==> src/rtl/io_harness.sv <==
// io_harness: run-control FSM, watchdog and buffered I/O between a CPU and a host.
// The CPU writes words into an output FIFO that the host drains through a
// show-ahead valid/ready port. The host fills an input FIFO that the CPU
// reads one word per request.
// Handshake rule on both host ports: a word moves on a rising clock edge
// exactly when valid and ready are both high in that cycle. Valid does not
// depend on ready.
module io_harness #(
  parameter int DATA_W    = 64,
  parameter int OUT_DEPTH = 8,
  parameter int IN_DEPTH  = 8,
  parameter int TIMEOUT   = 1000000
) (
  input  logic              clk,
  input  logic              reset,
  input  logic              start,
  input  logic              cpu_halt,
  input  logic              cpu_out_signal,
  input  logic [DATA_W-1:0] cpu_out_data,
  input  logic              cpu_in_req,
  output logic              cpu_in_valid,
  output logic [DATA_W-1:0] cpu_in_data,
  output logic              cpu_run,
  output logic              cpu_stall,
  input  logic              host_in_valid,
  input  logic [DATA_W-1:0] host_in_data,
  output logic              host_in_ready,
  output logic              host_out_valid,
  output logic [DATA_W-1:0] host_out_data,
  input  logic              host_out_ready,
  output logic [1:0]        state,
  output logic [31:0]       cycle_count,
  output logic              out_overflow
);

  localparam int OAW = $clog2(OUT_DEPTH);
  localparam int IAW = $clog2(IN_DEPTH);
  localparam logic [OAW:0] OUT_ONE = 1;
  localparam logic [IAW:0] IN_ONE  = 1;
  // Value of cycle_count during the last RUN cycle the watchdog allows.
  localparam logic [31:0] TO_LAST = (TIMEOUT == 0) ? 32'd0 : 32'(TIMEOUT - 1);

  typedef enum logic [1:0] {
    S_IDLE    = 2'd0,
    S_RUN     = 2'd1,
    S_HALTED  = 2'd2,
    S_TIMEOUT = 2'd3
  } state_t;

  state_t state_q, state_d;

  logic [31:0] count_q;
  logic        ovf_q;
  logic        pend_q;
  logic        in_valid_q;
  logic [DATA_W-1:0] in_data_q;

  logic [DATA_W-1:0] out_mem [OUT_DEPTH];
  logic [OAW:0]      out_wr_q, out_rd_q;
  logic [DATA_W-1:0] in_mem [IN_DEPTH];
  logic [IAW:0]      in_wr_q, in_rd_q;

  logic in_run, enter_run, wd_hit;
  logic out_empty, out_full, out_push_req, out_push, out_pop;
  logic in_empty, in_full, in_push, want_new, deliver;

  assign in_run    = (state_q == S_RUN);
  assign enter_run = !in_run && (state_d == S_RUN);
  assign wd_hit    = (TIMEOUT != 0) && (count_q == TO_LAST);

  // Extra pointer bit distinguishes full from empty when the indices match.
  assign out_empty = (out_wr_q == out_rd_q);
  assign out_full  = (out_wr_q[OAW] != out_rd_q[OAW]) &&
                     (out_wr_q[OAW-1:0] == out_rd_q[OAW-1:0]);
  assign in_empty  = (in_wr_q == in_rd_q);
  assign in_full   = (in_wr_q[IAW] != in_rd_q[IAW]) &&
                     (in_wr_q[IAW-1:0] == in_rd_q[IAW-1:0]);

  assign out_pop      = !out_empty && host_out_ready;
  assign out_push_req = in_run && cpu_out_signal;
  // A pop in the same cycle frees the slot, so a full FIFO still accepts.
  assign out_push     = out_push_req && (!out_full || out_pop);

  assign in_push  = host_in_valid && !in_full;
  // A new request is taken only when none is pending or being delivered.
  assign want_new = in_run && cpu_in_req && !pend_q && !in_valid_q;
  // Emptiness is the registered view, so a word pushed this cycle is not
  // forwarded until the next edge.
  assign deliver  = in_run && (pend_q || want_new) && !in_empty;

  // FSM state register.
  always_ff @(posedge clk or negedge reset) begin
    if (!reset) state_q <= S_IDLE;
    else        state_q <= state_d;
  end

  // FSM next state; a halt takes priority over the watchdog.
  always_comb begin
    state_d = state_q;
    case (state_q)
      S_IDLE:    if (start) state_d = S_RUN;
      S_RUN: begin
        if (cpu_halt)    state_d = S_HALTED;
        else if (wd_hit) state_d = S_TIMEOUT;
      end
      S_HALTED,
      S_TIMEOUT: if (start) state_d = S_RUN;
      default:   state_d = S_IDLE;
    endcase
  end

  // FSM outputs: CPU enable and hold request.
  always_comb begin
    cpu_run   = in_run;
    cpu_stall = in_run && (out_full || pend_q);
  end

  // Run cycle counter (saturating) and sticky overflow flag.
  always_ff @(posedge clk or negedge reset) begin
    if (!reset) begin
      count_q <= '0;
      ovf_q   <= 1'b0;
    end else begin
      if (enter_run)                      count_q <= '0;
      else if (in_run && count_q != '1)   count_q <= count_q + 32'd1;
      if (enter_run)                                   ovf_q <= 1'b0;
      else if (out_push_req && out_full && !out_pop)   ovf_q <= 1'b1;
    end
  end

  // Output FIFO pointers.
  always_ff @(posedge clk or negedge reset) begin
    if (!reset) begin
      out_wr_q <= '0;
      out_rd_q <= '0;
    end else begin
      if (out_push) out_wr_q <= out_wr_q + OUT_ONE;
      if (out_pop)  out_rd_q <= out_rd_q + OUT_ONE;
    end
  end

  // Output FIFO storage; contents are meaningless while empty.
  always_ff @(posedge clk) begin
    if (out_push) out_mem[out_wr_q[OAW-1:0]] <= cpu_out_data;
  end

  // Input FIFO pointers.
  always_ff @(posedge clk or negedge reset) begin
    if (!reset) begin
      in_wr_q <= '0;
      in_rd_q <= '0;
    end else begin
      if (in_push) in_wr_q <= in_wr_q + IN_ONE;
      if (deliver) in_rd_q <= in_rd_q + IN_ONE;
    end
  end

  // Input FIFO storage.
  always_ff @(posedge clk) begin
    if (in_push) in_mem[in_wr_q[IAW-1:0]] <= host_in_data;
  end

  // CPU read path: pending flag and the one-cycle delivery register.
  always_ff @(posedge clk or negedge reset) begin
    if (!reset) begin
      pend_q     <= 1'b0;
      in_valid_q <= 1'b0;
      in_data_q  <= '0;
    end else begin
      if (enter_run)     pend_q <= 1'b0;
      else if (deliver)  pend_q <= 1'b0;
      else if (want_new) pend_q <= 1'b1;
      in_valid_q <= deliver;
      if (deliver) in_data_q <= in_mem[in_rd_q[IAW-1:0]];
    end
  end

  assign state          = state_q;
  assign cycle_count    = count_q;
  assign out_overflow   = ovf_q;
  assign cpu_in_valid   = in_valid_q;
  assign cpu_in_data    = in_data_q;
  assign host_in_ready  = !in_full;
  assign host_out_valid = !out_empty;
  assign host_out_data  = out_mem[out_rd_q[OAW-1:0]];

endmodule

==> config.mk <==
export PLATFORM = asap7
export DESIGN_NAME = io_harness
export DESIGN_NICKNAME = d
export VERILOG_FILES = /design/src/rtl/io_harness.sv
export SDC_FILE = /design/constraint.sdc
export NUM_CORES = 1
export LEC_CHECK = 0
export BUFFER_PORTS_ARGS = -buffer_cell BUFx2_ASAP7_75t_R
export CORE_ASPECT_RATIO = 1.75
export CORE_MARGIN = 1.2
export CORE_UTILIZATION = 65
export CORNER = WC
export DETAILED_ROUTE_END_ITERATION = 12
export PLACE_DENSITY_LB_ADDON = 0.1
export SYNTH_ARGS = -nofsm -noshare
export SYNTH_HDL_FRONTEND = slang
export SYNTH_SLANG_ARGS = --single-unit
==> constraint.sdc <==
# times in ps, capacitances in fF
create_clock -name clk -period 1349 [get_ports clk]
set_input_delay 67.45 -clock clk [delete_from_list [all_inputs] [get_ports clk]]
set_output_delay 67.45 -clock clk [all_outputs]
set_load 3 [all_outputs]
==> impl.org, run 1 <==
** Global routing
- M3 global-route usage :: 0.287
- In this run the most used layer during global routing was M2.
- In the global route stage, M4 resource usage came out at 0.0210.
- Overall routing resource usage :: 0.130
- The via count of the first global-routing pass came to 44784.
- After global routing the overflow that remains totals 0.
- The first global-routing pass estimated between 20000 and 25000 um of wire.
- Entering global routing, the biggest net connects 104 pins.
- In the global route stage, M2 resource usage came out at 0.302.

** Synth
- Dividing the synthesized area by the synthesized cell count gives between 0.1 and 0.15 sq um.
- The largest total area in the synthesized netlist belongs to DFFHQNx1.
- Library cells used by synthesis :: 33
- Of the post-synthesis cell area, the dominant cell type holds 0.396.
- For this run, the number of Yosys warnings is 1.
- Cell area after synthesis :: around 750 sq um
- Share of the yosys chip area belonging to registers :: 0.455
- The synthesized design contains 1141 register bits.
- Area contributors post-synth :: DFFHQNx1 40%, AO21x1 11%, NOR2x1 9.8%, NAND2x1 7.5%, OA211x2 7.2%
- The cell count after synthesis came out at slightly below 6000.

** Pwr
- The share of total power dissipated in the clock network is 0.138.
- Max IR drop VDD :: 2760 uV
- Power dissipated by switching net loads :: about 1500 uW
- The share of total power dissipated in combinational logic is 0.455.
- Of the total power, the share spent switching nets is 0.331.
- P per Cell Area :: between 5000 and 6000 mW/mm^2
- Cell internal power dissipation :: 2960 uW
- In this run the static leakage power is 8.52 uW.
- Relative contribution of sequential cells to total power :: 0.407

** STA
- Setup total negative slack on the finished layout was measured at 0 ps.
- Final hold slack :: between 10 and 15 ps
- On the final layout, the worst clock skew is 15.5 ps.
- Headroom to the max-slew limit :: 0.0931
- Setup violations remaining at the end of the flow were counted as 0.
- The worst path needs 977 ps of the cycle, external delays included.
- The count of final hold-check violations was 0.
- Setup repair after global routing left no endpoint under its margin.
- Final period util :: 0.724
- Max Clk Rate :: 1020 MHz
- At the pin with the least slew margin, the transition time is roughly 290 ps.
- The final max-slew violation count is 0.

** Worst setup path
- The worst register-to-register path has a depth of 10.
- Together, buffers and inverters on the worst path number 4.
- Critical-path cell with the highest stage delay :: BUFx5
- The cell that appears most often on the critical path is BUFx5.
- Kind of capture point of the worst setup path :: output pin
- The signal on the critical path passes through BUFx5 > BUFx5 > BUFx5 > NAND2x1 > OA211x2 > OR3x1 > OA21x2 > BUFx2.
- Highest fanout seen on the critical path :: approximately 80
- The critical path in this run is classified as reg2out.
- Req. time, crit path :: 1282 ps
- On the worst path, the slowest cell contributes a delay of 137 ps.
- For the worst setup path, the data arrival time is 910 ps.
- R2R Setup Slk :: roughly 470 ps
- CP Depth :: 8
- Family with the most delay on the worst path :: buffers and inverters
- STA classifies the critical path startpoint as a register.

** Finish
- Area added between synthesis and finish :: 7.09%
- Final core utilization :: 0.702
- Post-route cell area :: 807 sq um
- Final-stage net count :: approximately 6300
- Of the cells placed in the final design, the portion with a size suffix greater than 1 is 0.237.
- 0 antenna diodes ended up in the layout.

** Route
- Detail Route Antenna Nets :: 0
- Detailed-route DRC error count :: 0
- Wire length per cell :: approximately 2.2 um
- DR vias :: 49549
- Number of search-and-repair iterations in the first detailed-routing pass :: 4
- Dividing the detail-routed via count by the number of cells gives 7.48.
- DR iter-0 viols :: 1219
- After detailed routing, the total wire length is 14900 um.

** Outcome
- Status :: completed

** Die
- In this run the vertical extent of the chip is approximately 47 um.
- Horizontal die dimension :: 28.1 um
- Initial Util :: 0.655
- The floorplan step defined a die boundary enclosing roughly 0.0013 sq mm.
- The region available for standard cell placement spans 0.00115 sq mm.
- Top Ports :: slightly above 300
- Row cnt :: 166

** Flow run
- Number of max-cap violations :: 0

** Placement
- Number of buffer cells added on primary ports :: 303
- GP Congestion :: 0.565
- Cell area after placement :: 766 sq um
- DPL Wire Length :: 9080 um

** Clocking
- In this run the deepest clock path goes through 3 buffers.
- Counting the buffers created by CTS gives 54.
- CTS tree :: done
- The clock net in this run drives a total of ~1100 sinks.
- Root Driver :: BUFx16f
- Once the clock tree was built, the setup fixing pass inserted 0 buffers.
- At the later pin of the worst-skew pair, clock insertion delay measures 130 ps.
- After clock tree synthesis, the clock-pin slew on the worst setup and hold paths is 26 ps.
- CTS H-Tree Depth :: 2

** Min path
- Cells on Worst Hold Path :: 3
- Path category of the worst min-delay check :: in2reg
logic make-up after synthesis:
family                 count (synthesis)  synth area share
other                                  1         0.0000581
flip-flops                          1141             0.455
AND/OR/NAND/NOR                     1930             0.226
buffers and inverters               1038            0.0785
XOR/XNOR                              25           0.00532
AO/OA/AOI/OAI                       1791             0.235
path summary, 6_finish.rpt:
path / start / end
setup / recovery: out_rd_q[0]$_DFFE_PN0P_ / host_out_data[43]
hold / removal: host_in_data[60] / in_mem[3][60]$_DFFE_PP_
setup reg to reg: state[0]$_DFF_PN0_ / out_mem[1][42]$_DFFE_PP_
hold reg to reg: out_mem[6][38]$_DFFE_PP_ / out_mem[6][38]$_DFFE_PP_
max in group asynchronous: reset / cpu_in_data[29]$_DFFE_PN0P_
min in group asynchronous: reset / cpu_in_data[2]$_DFFE_PN0P_
state kept, by name, summed over array words and instances, names as in the netlist:
signal        cells
cpu_in_data      64
cpu_in_valid      1
cycle_count      32
in_mem          512
in_rd_q           4
in_wr_q           4
out_mem         512
out_overflow      1
out_rd_q          4
out_wr_q          4
pend_q            1
state             2
cell usage after synthesis:
| library cell | instances |
|---|---|
| BUFx6f | 1 |
| AND3x1 | 81 |
| OR5x1 | 7 |
| AOI221x1 | 1 |
| TIEHIx1 | 1 |
| AOI211x1 | 3 |
| AO32x1 | 1 |
| OR5x2 | 2 |
| NAND3x1 | 1 |
| AO21x1 | 987 |
| AOI22x1 | 1 |
| AND5x1 | 3 |
| DFFASRHQNx1 | 117 |
| NOR3x1 | 6 |
| OR3x1 | 215 |
| BUFx3 | 1 |
| DFFHQNx1 | 1024 |
| OR4x1 | 24 |
| OAI21x1 | 72 |
| INVx1 | 571 |
| AND2x2 | 12 |
| BUFx2 | 465 |
| OR4x2 | 2 |
| XOR2x2 | 8 |
| AND4x1 | 17 |
| OA21x2 | 262 |
| AOI21x1 | 1 |
| AO221x1 | 1 |
| XNOR2x2 | 17 |
| NOR2x1 | 843 |
| NAND2x1 | 649 |
| OR2x2 | 68 |
| OA211x2 | 462 |
final cells by class:
class | count | area (sq um)
clock inverters | 11 | 0.919
repair buffers | 537 | 41.8
well taps | 416 | 12.1
fillers | 6092 | 343
flip-flops and latches | 1141 | 343
clock buffers | 86 | 27.4
tie cells | 117 | 5.12
multi-input cells | 3746 | 351
inverters | 571 | 25.2
power groups by stage:
stage / combinational, uW / sequential, uW / clock, uW
floorplan: 1770 / 1800 / 0
global placement: 1980 / 1830 / 0
detailed placement: 2000 / 1840 / 0
CTS: 2020 / 1810 / 618
global route: 2130 / 1830 / 639
finish: 2020 / 1810 / 615
timing repair:
item                       in CTS  in global routing
setup endpoints to repair       0                  0
hold buffers                  157                  0
hold endpoints to repair     1086                  0
stage by stage:
step	std cells	setup WS (ps)	total power (uW)
floorplan	6042	732	3580
global placement	6370	516	3810
detailed placement	6370	498	3840
CTS	6624	407	4450
global route	6625	351	4600
finish	6625	372	4450
per-layer routing:
| layer | wire (um) | up-vias | share of wire |
|---|---|---|---|
| M7 | 0 | - | 0 |
| M6 | 2 | 0 | 0.00013 |
| M5 | 286 | 2 | 0.019 |
| M4 | 1440 | 243 | 0.097 |
| M3 | 7680 | 2558 | 0.52 |
| M2 | 5470 | 26913 | 0.37 |
| M1 | - | 19833 | - |
cells in the final DEF (no fill, tap or decap), drive strengths merged:
master and n:
AOI21 1, NAND2 649, OA21 262, INV 582, OR4 26, AOI22 1, AO221 1, XNOR2 17
NOR2 843, OR5 9, AND5 3, OAI21 72, AO32 1, BUF 623, NAND3 1, AOI221 1
NOR3 6, OA211 462, AOI211 3, OR3 215, AND2 12, AND3 81, AO21 987, DFFHQN 1024
OR2 68, XOR2 8, TIEHI 117, AND4 17, DFFASRHQN 117
worst min-delay path, cell delays in order:
cell,delay (ps)
BUFx2,24
BUFx2,37
AO21x1,35
Power figures use the tool's default switching activity.
==> inputs of run 2 (changes only) <==
Settings changed: ABC_AREA set to 1, CORE_UTILIZATION 65 to 62.
Clock period 1349 ps to 1000 ps, I/O delays scaled along.
==> run 2 against run 1 <==
Combinational power is 61% higher. Clock skew is 1.5 ps lower. Count of clock-buffer cells in the layout is 6 higher. First-iteration DRC count is 5.7% lower. Non-clock buffer count is 126 higher. Via count is 25% higher. Critical path depth stayed put. Synthesized cell count is 17% higher. Global-route usage is 1.9 points higher. Register-to-register slack worse by 340 ps. Sequential power is 17% higher. Critical endpoint is now host_out_data[38].
==> impl.org, run 2 <==
** Global routing
- The largest net degree at the start of global routing was 84 (was 104).
- Overall routing resource usage :: 0.149 (was 0.130)
- First-pass GRT wire length :: 31600 um (was 23200 um)
- Number of global-route vias before repair :: 56800 (was 44784)
- The aggregate global routing overflow is 0 (unchanged).

** Route
- The count of TritonRoute iterations in the first routing pass was 6 (was 4).
- DR iter-0 viols :: 1150 (was 1219)
- The total wire length came to 20900 um (was 14900 um).
- DR vias :: 61965 (was 49549)
- Vias per cell :: 8.09 (was 7.48)
- Wire length per cell :: 2.73 um (was 2.25 um)
- M2 wire length :: 6760 um (was 5470 um)
- Detail Route Antenna Nets :: 0 (unchanged)
- Detailed-route DRC error count :: 0 (unchanged)
- The routed length on M3 was 11600 um (was 7680 um).
- Sum of M4 wire segment lengths after detailed routing :: 2080 um (was 1440 um)

** STA
- Tmin final :: around 900 ps
- Setup TNS Final :: 0 ps (unchanged)
- The slew at the pin with the worst max-slew slack is 301 ps (was 290 ps).
- Max Clk Rate :: 1100 MHz
- Final number of hold-violating endpoints :: 0 (unchanged)
- Worst clock skew :: 14.0 ps (was 15.5 ps)
- Setup Viol. Count Final :: 0 (unchanged)
- RSZ-0062 raised after global routing: false (unchanged).
- Headroom to the max-slew limit :: 0.0587 (was 0.0931)
- Final hold slack :: 12.4 ps (was 12.1 ps)
- Max-slew violation count :: 0 (unchanged)
- In the finished design, the share of the clock period the worst path needs comes to 0.906.

** Clocking
- The CTS tree is done (unchanged).
- Number of buffers created by CTS :: 57 (was 54)
- Clock-pin slew on the worst setup and hold paths :: 23 ps (was 26 ps)
- CTS H-Tree Depth :: 2 (unchanged)
- Clock tree buffer depth :: 3 (unchanged)
- The root cell of the clock tree is BUFx16f (unchanged).
- Clock insertion delay at the later pin of the skew report :: 132 ps (was 130 ps)
- The CTS sink count came to 1141 (unchanged).

** Die
- The number of placed I/O pins is 304 (unchanged).
- The core area is 0.00145 sq mm (was 0.00115 sq mm).
- Horizontal die dimension :: 31.3 um (was 28.1 um)
- The area enclosed by the die boundary came to 0.00165 sq mm (was 0.00133 sq mm).
- Row cnt :: 186 (was 166)
- Initial Util :: 0.626 (was 0.655)
- The height of the die is 52.9 um (was 47.4 um).

** Pwr
- The standby leakage power is 9.66 uW (was 8.52 uW).
- The peak supply drop came to 4520 uV (was 2760 uV).
- The total power came to 6310 uW (was 4450 uW).
- P per Cell Area :: 6560 mW/mm^2 (was 5510 mW/mm^2)

** Worst setup path
- The required time of the worst setup path is 950 ps (was 1282 ps).
- Largest incremental delay on the critical path :: 135 ps (was 137 ps)
- The critical path's slowest cell is INVx4 (was BUFx5).
- Setup crit start :: out_rd_q[0]$_DFFE_PN0P_ (unchanged)
- The kind of start point of the critical path was a register (unchanged).
- Cell repeated most along the worst path :: BUFx5 (unchanged)
- The type of element capturing the critical path is an output pin (unchanged).
- Critical Path, Cell by Cell: BUFx5 > INVx4 > NOR2x1 > BUFx5 > AO22x1 > OR3x1 > AND2x2 > BUFx2 (was BUFx5 > BUFx5 > BUFx5 > NAND2x1 > OA211x2 > OR3x1 > OA21x2 > BUFx2).
- The startpoint of the lowest-slack register-to-register path is out_wr_q[0]$_DFFE_PN0P_ (was state[0]$_DFF_PN0_).
- The arrival time at the worst endpoint is 856 ps (was 910 ps).
- Critical Setup Path Class :: reg2out (unchanged)
- The maximum fanout encountered on the critical timing path was 83 (was 82).

** Finish
- The number of antenna diodes came to 0 (unchanged).
- Area added between synthesis and finish :: 6.40% (was 7.09%)
- Commonest non-fill, non-tap cell in the layout :: OAI21x1 (was DFFHQNx1)
- The fraction of final layout cells with drive strength greater than 1 came to 0.165 (was 0.237).
- Final-stage net count :: 7278 (was 6304)
- Most frequent cells in the layout: 1629 x OAI21x1, 1276 x INVx1, 1024 x DFFHQNx1, 630 x NAND2x1, 569 x BUFx2 (was 1024 x DFFHQNx1, 987 x AO21x1, 843 x NOR2x1, 649 x NAND2x1, 565 x INVx1).
- Post-route cell area :: 962 sq um (was 807 sq um)
- The final instance count without filler cells came to 7656 (was 6625).

** Synth
- Cell area after synthesis :: 904 sq um (was 753 sq um)
- The most instantiated flip-flop cell in the synthesis netlist is DFFHQNx1 (unchanged).
- Post-synth top area share :: 0.330 (was 0.396)
- The async set or reset register ratio after synthesis came to 0.103 (unchanged).
- The synthesis-stage register bit count is 1141 (unchanged).
- The most frequently used cell type in the post-synthesis netlist is OAI21x1 (was DFFHQNx1).
- Area contributors post-synth: DFFHQNx1 33%, OAI21x1 21%, NAND3x1 8.4%, INVx1 6.3%, NAND2x1 6.1% (was DFFHQNx1 40%, AO21x1 11%, NOR2x1 9.8%, NAND2x1 7.5%, OA211x2 7.2%).
- List of most frequent post-synthesis cells :: 1629 x OAI21x1, 1294 x INVx1, 1024 x DFFHQNx1, 630 x NAND2x1, 503 x BUFx2 (was 1024 x DFFHQNx1, 987 x AO21x1, 843 x NOR2x1, 649 x NAND2x1, 571 x INVx1)
- Share of the yosys chip area belonging to registers :: 0.379 (was 0.455)
- Warnings, synthesis :: 1 (unchanged)
- The post-synthesis area per instance came to 0.130 sq um (was 0.127 sq um).
- The number of distinct standard cells referenced by the synthesized netlist is 33 (unchanged).
- The cell count after synthesis was 6930 (was 5926).
- The library cell occupying the most area in the post-synthesis netlist was DFFHQNx1 (unchanged).

** Outcome
- Status :: completed (unchanged)

** Min path
- Hold wc startpoint :: cpu_out_data[4] (was host_in_data[60])
- The worst hold-check path type was in2reg (unchanged).

** Flow run
- The total of max-cap violations is 0 (unchanged).

** Placement
- The half-perimeter wire length after detailed placement is 12400 um (was 9080 um).
- The total instance count after detailed placement came to 7313 (was 6370).
- The final weighted congestion of routability-driven global placement came to 0.570 (was 0.565).
- The port buffer count came to 303 (unchanged).
- The total placed instance area came to 912 sq um (was 766 sq um).
## run 2: changes by cell type after synthesis, moves of 104 or more
cell,previous run,this run
OAI21x1,72,1629
NOR2x1,843,86
AO21x1,987,259
INVx1,571,1294
NAND3x1,1,473
OA211x2,462,0
OR3x1,215,22
AOI221x1,1,128
AO221x1,1,108
BUFx3,1,105
## run 2: worst max-delay path: cells and delay by family, from the launching register on
kind / cells / cell delay [ps]
AOI/OAI and AO/OA: 1 / 75
buffers and inverters: 4 / 374
DFF: 1 / 99
and+or+nand+nor: 3 / 132
## run 2: final timing paths
kind,cells past startpoint,end,slack (ps)
min in group asynchronous,5,cycle_count[16]$_DFFE_PN0P_,32
min reg2reg,3,out_mem[2][49]$_DFFE_PP_,88
max reg2reg,9,out_mem[5][10]$_DFFE_PP_,133
max,8,host_out_data[38],94
min,3,out_mem[1][4]$_DFFE_PP_,12
max in group asynchronous,5,cpu_in_data[61]$_DFFE_PN0P_,883
## run 2: cell families after synthesis
group	after synthesis	synth area share
other	1	0.0000484
XOR/XNOR	35	0.00621
AND/OR/NAND/NOR	1269	0.162
buffers and inverters	1924	0.116
AO/OA/AOI/OAI	2560	0.337
flip-flops	1141	0.379
## run 2: metrics by stage
| stage | setup WS [ps] | utilization |
|---|---|---|
| 2_1_floorplan | 487 | - |
| 3_3_place_gp | 176 | 0.631 |
| 3_5_place_dp | 175 | 0.631 |
| 4_1_cts | 93.0 | 0.665 |
| 5_1_grt | 60.5 | 0.666 |
| 6_report | 93.7 | 0.666 |
## run 2: area by class of cell
cell class | instances | area, sq um
multi-input combinational | 3864 | 457
timing repair buffer | 663 | 53.4
tap | 466 | 13.6
clock inverter | 15 | 1.60
clock buffer | 92 | 31.1
sequential | 1141 | 343
tie | 117 | 5.12
fill | 7566 | 483
inverter | 1298 | 57.7
## run 2: routing by layer
| layer | GRT usage | part of all wire |
|---|---|---|
| M4 | 0.0224 | 0.10 |
| M5 | 0.0208 | 0.021 |
| M2 | 0.318 | 0.32 |
| M6 | 0 | 0.000096 |
| M3 | 0.354 | 0.56 |
| M7 | 0 | 0 |
## run 2: what timing repair did
action | CTS | global route
hold endpoints to repair | 991 | 0
setup buffers | 0 | 0
hold buffers | 234 | 0
## run 2: report_power, final
group | leakage [uW] | switching [uW] | internal [uW]
combinational | 5.72 | 2110 | 1150
sequential | 3.23 | 167 | 1950
clock | 0.709 | 376 | 550
==> inputs of run 3 (changes only) <==
Settings changed: CTS_BUF_LIST set to BUFx16f_ASAP7_75t_R.
==> run 3 against run 2 <==
The run now ends with slew limit unresolved. Clock power down 23%. Critical endpoint unchanged. Routed wire length down 1.2%. Sequential power about the same. Global-route usage down 0.20 points.
==> impl.org, run 3 (synthesis results as in run 2) <==
** STA
- The count of final hold-check violations was 0 (unchanged).
- The slew at the pin with the worst max-slew slack was 324 ps (was 301 ps).
- The final worst-path cycle share came to 0.909 (was 0.906).
- Setup TNS Final :: 0 ps (unchanged)
- The worst hold-check slack was 12.3 ps (was 12.4 ps).
- Headroom to the max-slew limit :: -0.0137 (was 0.0587)
- The final number of setup-violating endpoints was 0 (unchanged).
- Max Clk Rate :: 1100 MHz (about the same)
- Max-slew violation count :: 6 (was 0)
- The final critical path time including I/O delays and setup was 909 ps (was 906 ps).
- The final worst setup slack came to 90.7 ps (was 93.7 ps).
- RSZ-0062 raised after global routing: false (unchanged).
- Worst clock skew :: 14.5 ps (was 14.0 ps)

** Finish
- The leading cell type in the layout, fill and taps excluded is OAI21x1 (unchanged).
- The filler cell count is 7664 (was 7566).
- The fraction of final layout cells with drive strength greater than 1 was 0.153 (was 0.165).
- Final-stage net count :: 7198 (was 7278)
- Most frequent cells in the layout: 1629 x OAI21x1, 1290 x INVx1, 1024 x DFFHQNx1, 630 x NAND2x1, 478 x BUFx2 (was 1629 x OAI21x1, 1276 x INVx1, 1024 x DFFHQNx1, 630 x NAND2x1, 569 x BUFx2).
- Area occupied by registers :: 343 sq um (unchanged)
- Area added between synthesis and finish :: 4.63% (was 6.40%)
- Count of inserted antenna diode cells :: 0 (unchanged)
- The share of the core filled with cells is 0.655 (was 0.666).
- Footprint of the multi-input gates :: 457 sq um (unchanged)

** Worst setup path
- Reg-to-Reg End :: out_mem[6][51]$_DFFE_PP_ (was out_mem[5][10]$_DFFE_PP_)
- Kind of capture point of the worst setup path :: output pin (unchanged)
- The arrival time at the worst endpoint is 859 ps (was 856 ps).
- Req. time, crit path :: 950 ps (about the same)
- The kind of start point of the critical path was a register (unchanged).
- Worst R2R Start :: out_wr_q[0]$_DFFE_PN0P_ (unchanged)
- The maximum fanout encountered on the critical timing path is 83 (unchanged).
- Critical Setup Path Class :: reg2out (unchanged)
- The worst-case reg-to-reg path depth was 9 (unchanged).
- R2R Setup Slk :: 121 ps (was 133 ps)

** Die
- The core area was 0.00145 sq mm (unchanged).
- Horizontal die dimension :: 31.3 um (unchanged)
- Initial Util :: 0.626 (unchanged)
- Top Ports :: 304 (unchanged)
- Overall die height :: 52.9 um (unchanged)
- The area enclosed by the die boundary came to 0.00165 sq mm (unchanged).
- Row cnt :: 186 (unchanged)

** Pwr
- Max IR drop VDD :: 4290 uV (was 4520 uV)
- The power share of the combinational group was 0.535 (was 0.517).
- P per Cell Area :: 6430 mW/mm^2 (was 6560 mW/mm^2)
- The standby leakage power was 9.35 uW (was 9.66 uW).
- The sequential group share of total power is 0.348 (was 0.336).
- The internal power is 3430 uW (was 3650 uW).
- Switching power as a share of total power :: 0.434 (was 0.420)
- The part of the total power dissipated in the clock network was 0.117 (was 0.147).
- The net load switching power came to 2640 uW (was 2650 uW).

** Placement
- DPL Wire Length :: 12400 um (unchanged)
- The final weighted congestion of routability-driven global placement came to 0.570 (unchanged).
- The port buffer count was 303 (unchanged).
- The pre-CTS setup slack came to 175 ps (unchanged).

** Route
- The average detailed-routed wire length per instance came to 2.72 um (was 2.73 um).
- Detail Route Antenna Nets :: 0 (unchanged)
- The total wire length was 20600 um (was 20900 um).
- Vias per cell :: 8.10 (was 8.09)
- DR iter-0 viols :: 1097 (was 1150)
- Sum of M4 wire segment lengths after detailed routing :: 2060 um (was 2080 um)
- Detailed-route DRC error count :: 0 (unchanged)
- The detailed-route via count is 61376 (was 61965).
- The post-route M2 wirelength is 6680 um (was 6760 um).
- The routed length on M3 is 11400 um (was 11600 um).
- The count of TritonRoute iterations in the first routing pass is 4 (was 6).

** Clocking
- The CTS tree is done (unchanged).
- Clock-pin slew on the worst setup and hold paths :: 29 ps (was 23 ps)
- The largest buffer count on any clock path is 3 (unchanged).
- The CTS sink count was 1141 (unchanged).
- CTS H-Tree Depth :: 2 (unchanged)
- Number of buffers created by CTS :: 57 (unchanged)
- The post-CTS setup buffer count is 0 (unchanged).
- Clock insertion delay at the later pin of the skew report :: 125 ps (was 132 ps)
- The root cell of the clock tree is BUFx16f (unchanged).

** Global routing
- Largest net degree at the start of global routing :: 84 (unchanged)
- The aggregate global routing overflow came to 0 (unchanged).
- Overall routing resource usage :: 0.147 (was 0.149)
- The wire length of the first global-routing pass came to 31300 um (was 31600 um).
- The via count of the first global-routing pass came to 56193 (was 56800).

** Min path
- The destination of the worst hold path is out_mem[7][56]$_DFFE_PP_ (was out_mem[1][4]$_DFFE_PP_).
- The worst hold-check path type is in2reg (unchanged).
- Hold wc startpoint :: cpu_out_data[56] (was cpu_out_data[4])
- The number of stages on the worst hold path was 3 (unchanged).

** Outcome
- The final reports fail on slew limit.
- Status :: complete, but fails checks (was completed)

** Flow run
- The total of max-cap violations is 0 (unchanged).
run 3: cell count changes in the layout (fill, tap and decap cells not counted), moves of 3 or more:
cell	before	now
BUFx4f	5	0
BUFx24	59	0
INVx1	1276	1290
BUFx8	4	1
BUFx2	569	478
BUFx16f	7	63
INVx2	3	20
BUFx10	8	0
run 3: timing repair:
item / CTS / global route
setup endpoints to repair: 0 / 0
hold endpoints to repair: 858 / 0
hold buffers: 154 / 0
run 3: worst max path at each step:
stage	slack, ps	to	startpoint
final	91	host_out_data[38]	out_rd_q[0]$_DFFE_PN0P_
after global routing	67	host_out_data[38]	out_rd_q[0]$_DFFE_PN0P_
after CTS	100	host_out_data[38]	out_rd_q[0]$_DFFE_PN0P_
after detailed placement	175	out_mem[0][10]$_DFFE_PP_	out_wr_q[0]$_DFFE_PN0P_
after global placement	176	out_mem[7][10]$_DFFE_PP_	out_wr_q[0]$_DFFE_PN0P_
after floorplan	487	cycle_count[19]$_DFFE_PN0P_	cycle_count[0]$_DFFE_PN0P_
run 3: worst max-delay path, stage by stage (launching register included):
cell and delay [ps]:
DFFASRHQNx1 102, BUFx5 105, INVx4 134, NOR2x1 51
BUFx5 96, AO22x1 76, OR3x1 46, AND2x2 36
BUFx2 37
run 3: routing by layer:
layer,global-route usage,vias up,part of all wire
M1,-,22762,-
M2,0.315,34832,0.32
M3,0.348,3458,0.56
M4,0.0210,322,0.10
M5,0.0209,2,0.021
M6,0,0,0
M7,0,-,0
run 3: through the flow:
step	instances	total power, uW	cell area [sq um]
2_1_floorplan	7046	4930	909
3_3_place_gp	7313	5360	912
3_5_place_dp	7313	5390	912
4_1_cts	7571	6090	946
5_1_grt	7573	6290	946
6_report	7573	6080	946
run 3: area by class of cell:
class	count	share of cell area
clock buffers	61	0.0207
clock inverters	43	0.00308
inverters	1298	0.0610
multi-input cells	3864	0.483
flip-flops and latches	1141	0.362
well taps	466	0.0144
tie cells	117	0.00541
repair buffers	583	0.0503
run 3: power groups by stage:
stage                     clock network (uW)  registers, uW  logic, uW
after global routing                     740           2140       3410
after CTS                                712           2120       3250
after detailed placement                   0           2160       3230
after global placement                     0           2160       3200
after floorplan                            0           2130       2790
final                                    710           2120       3250
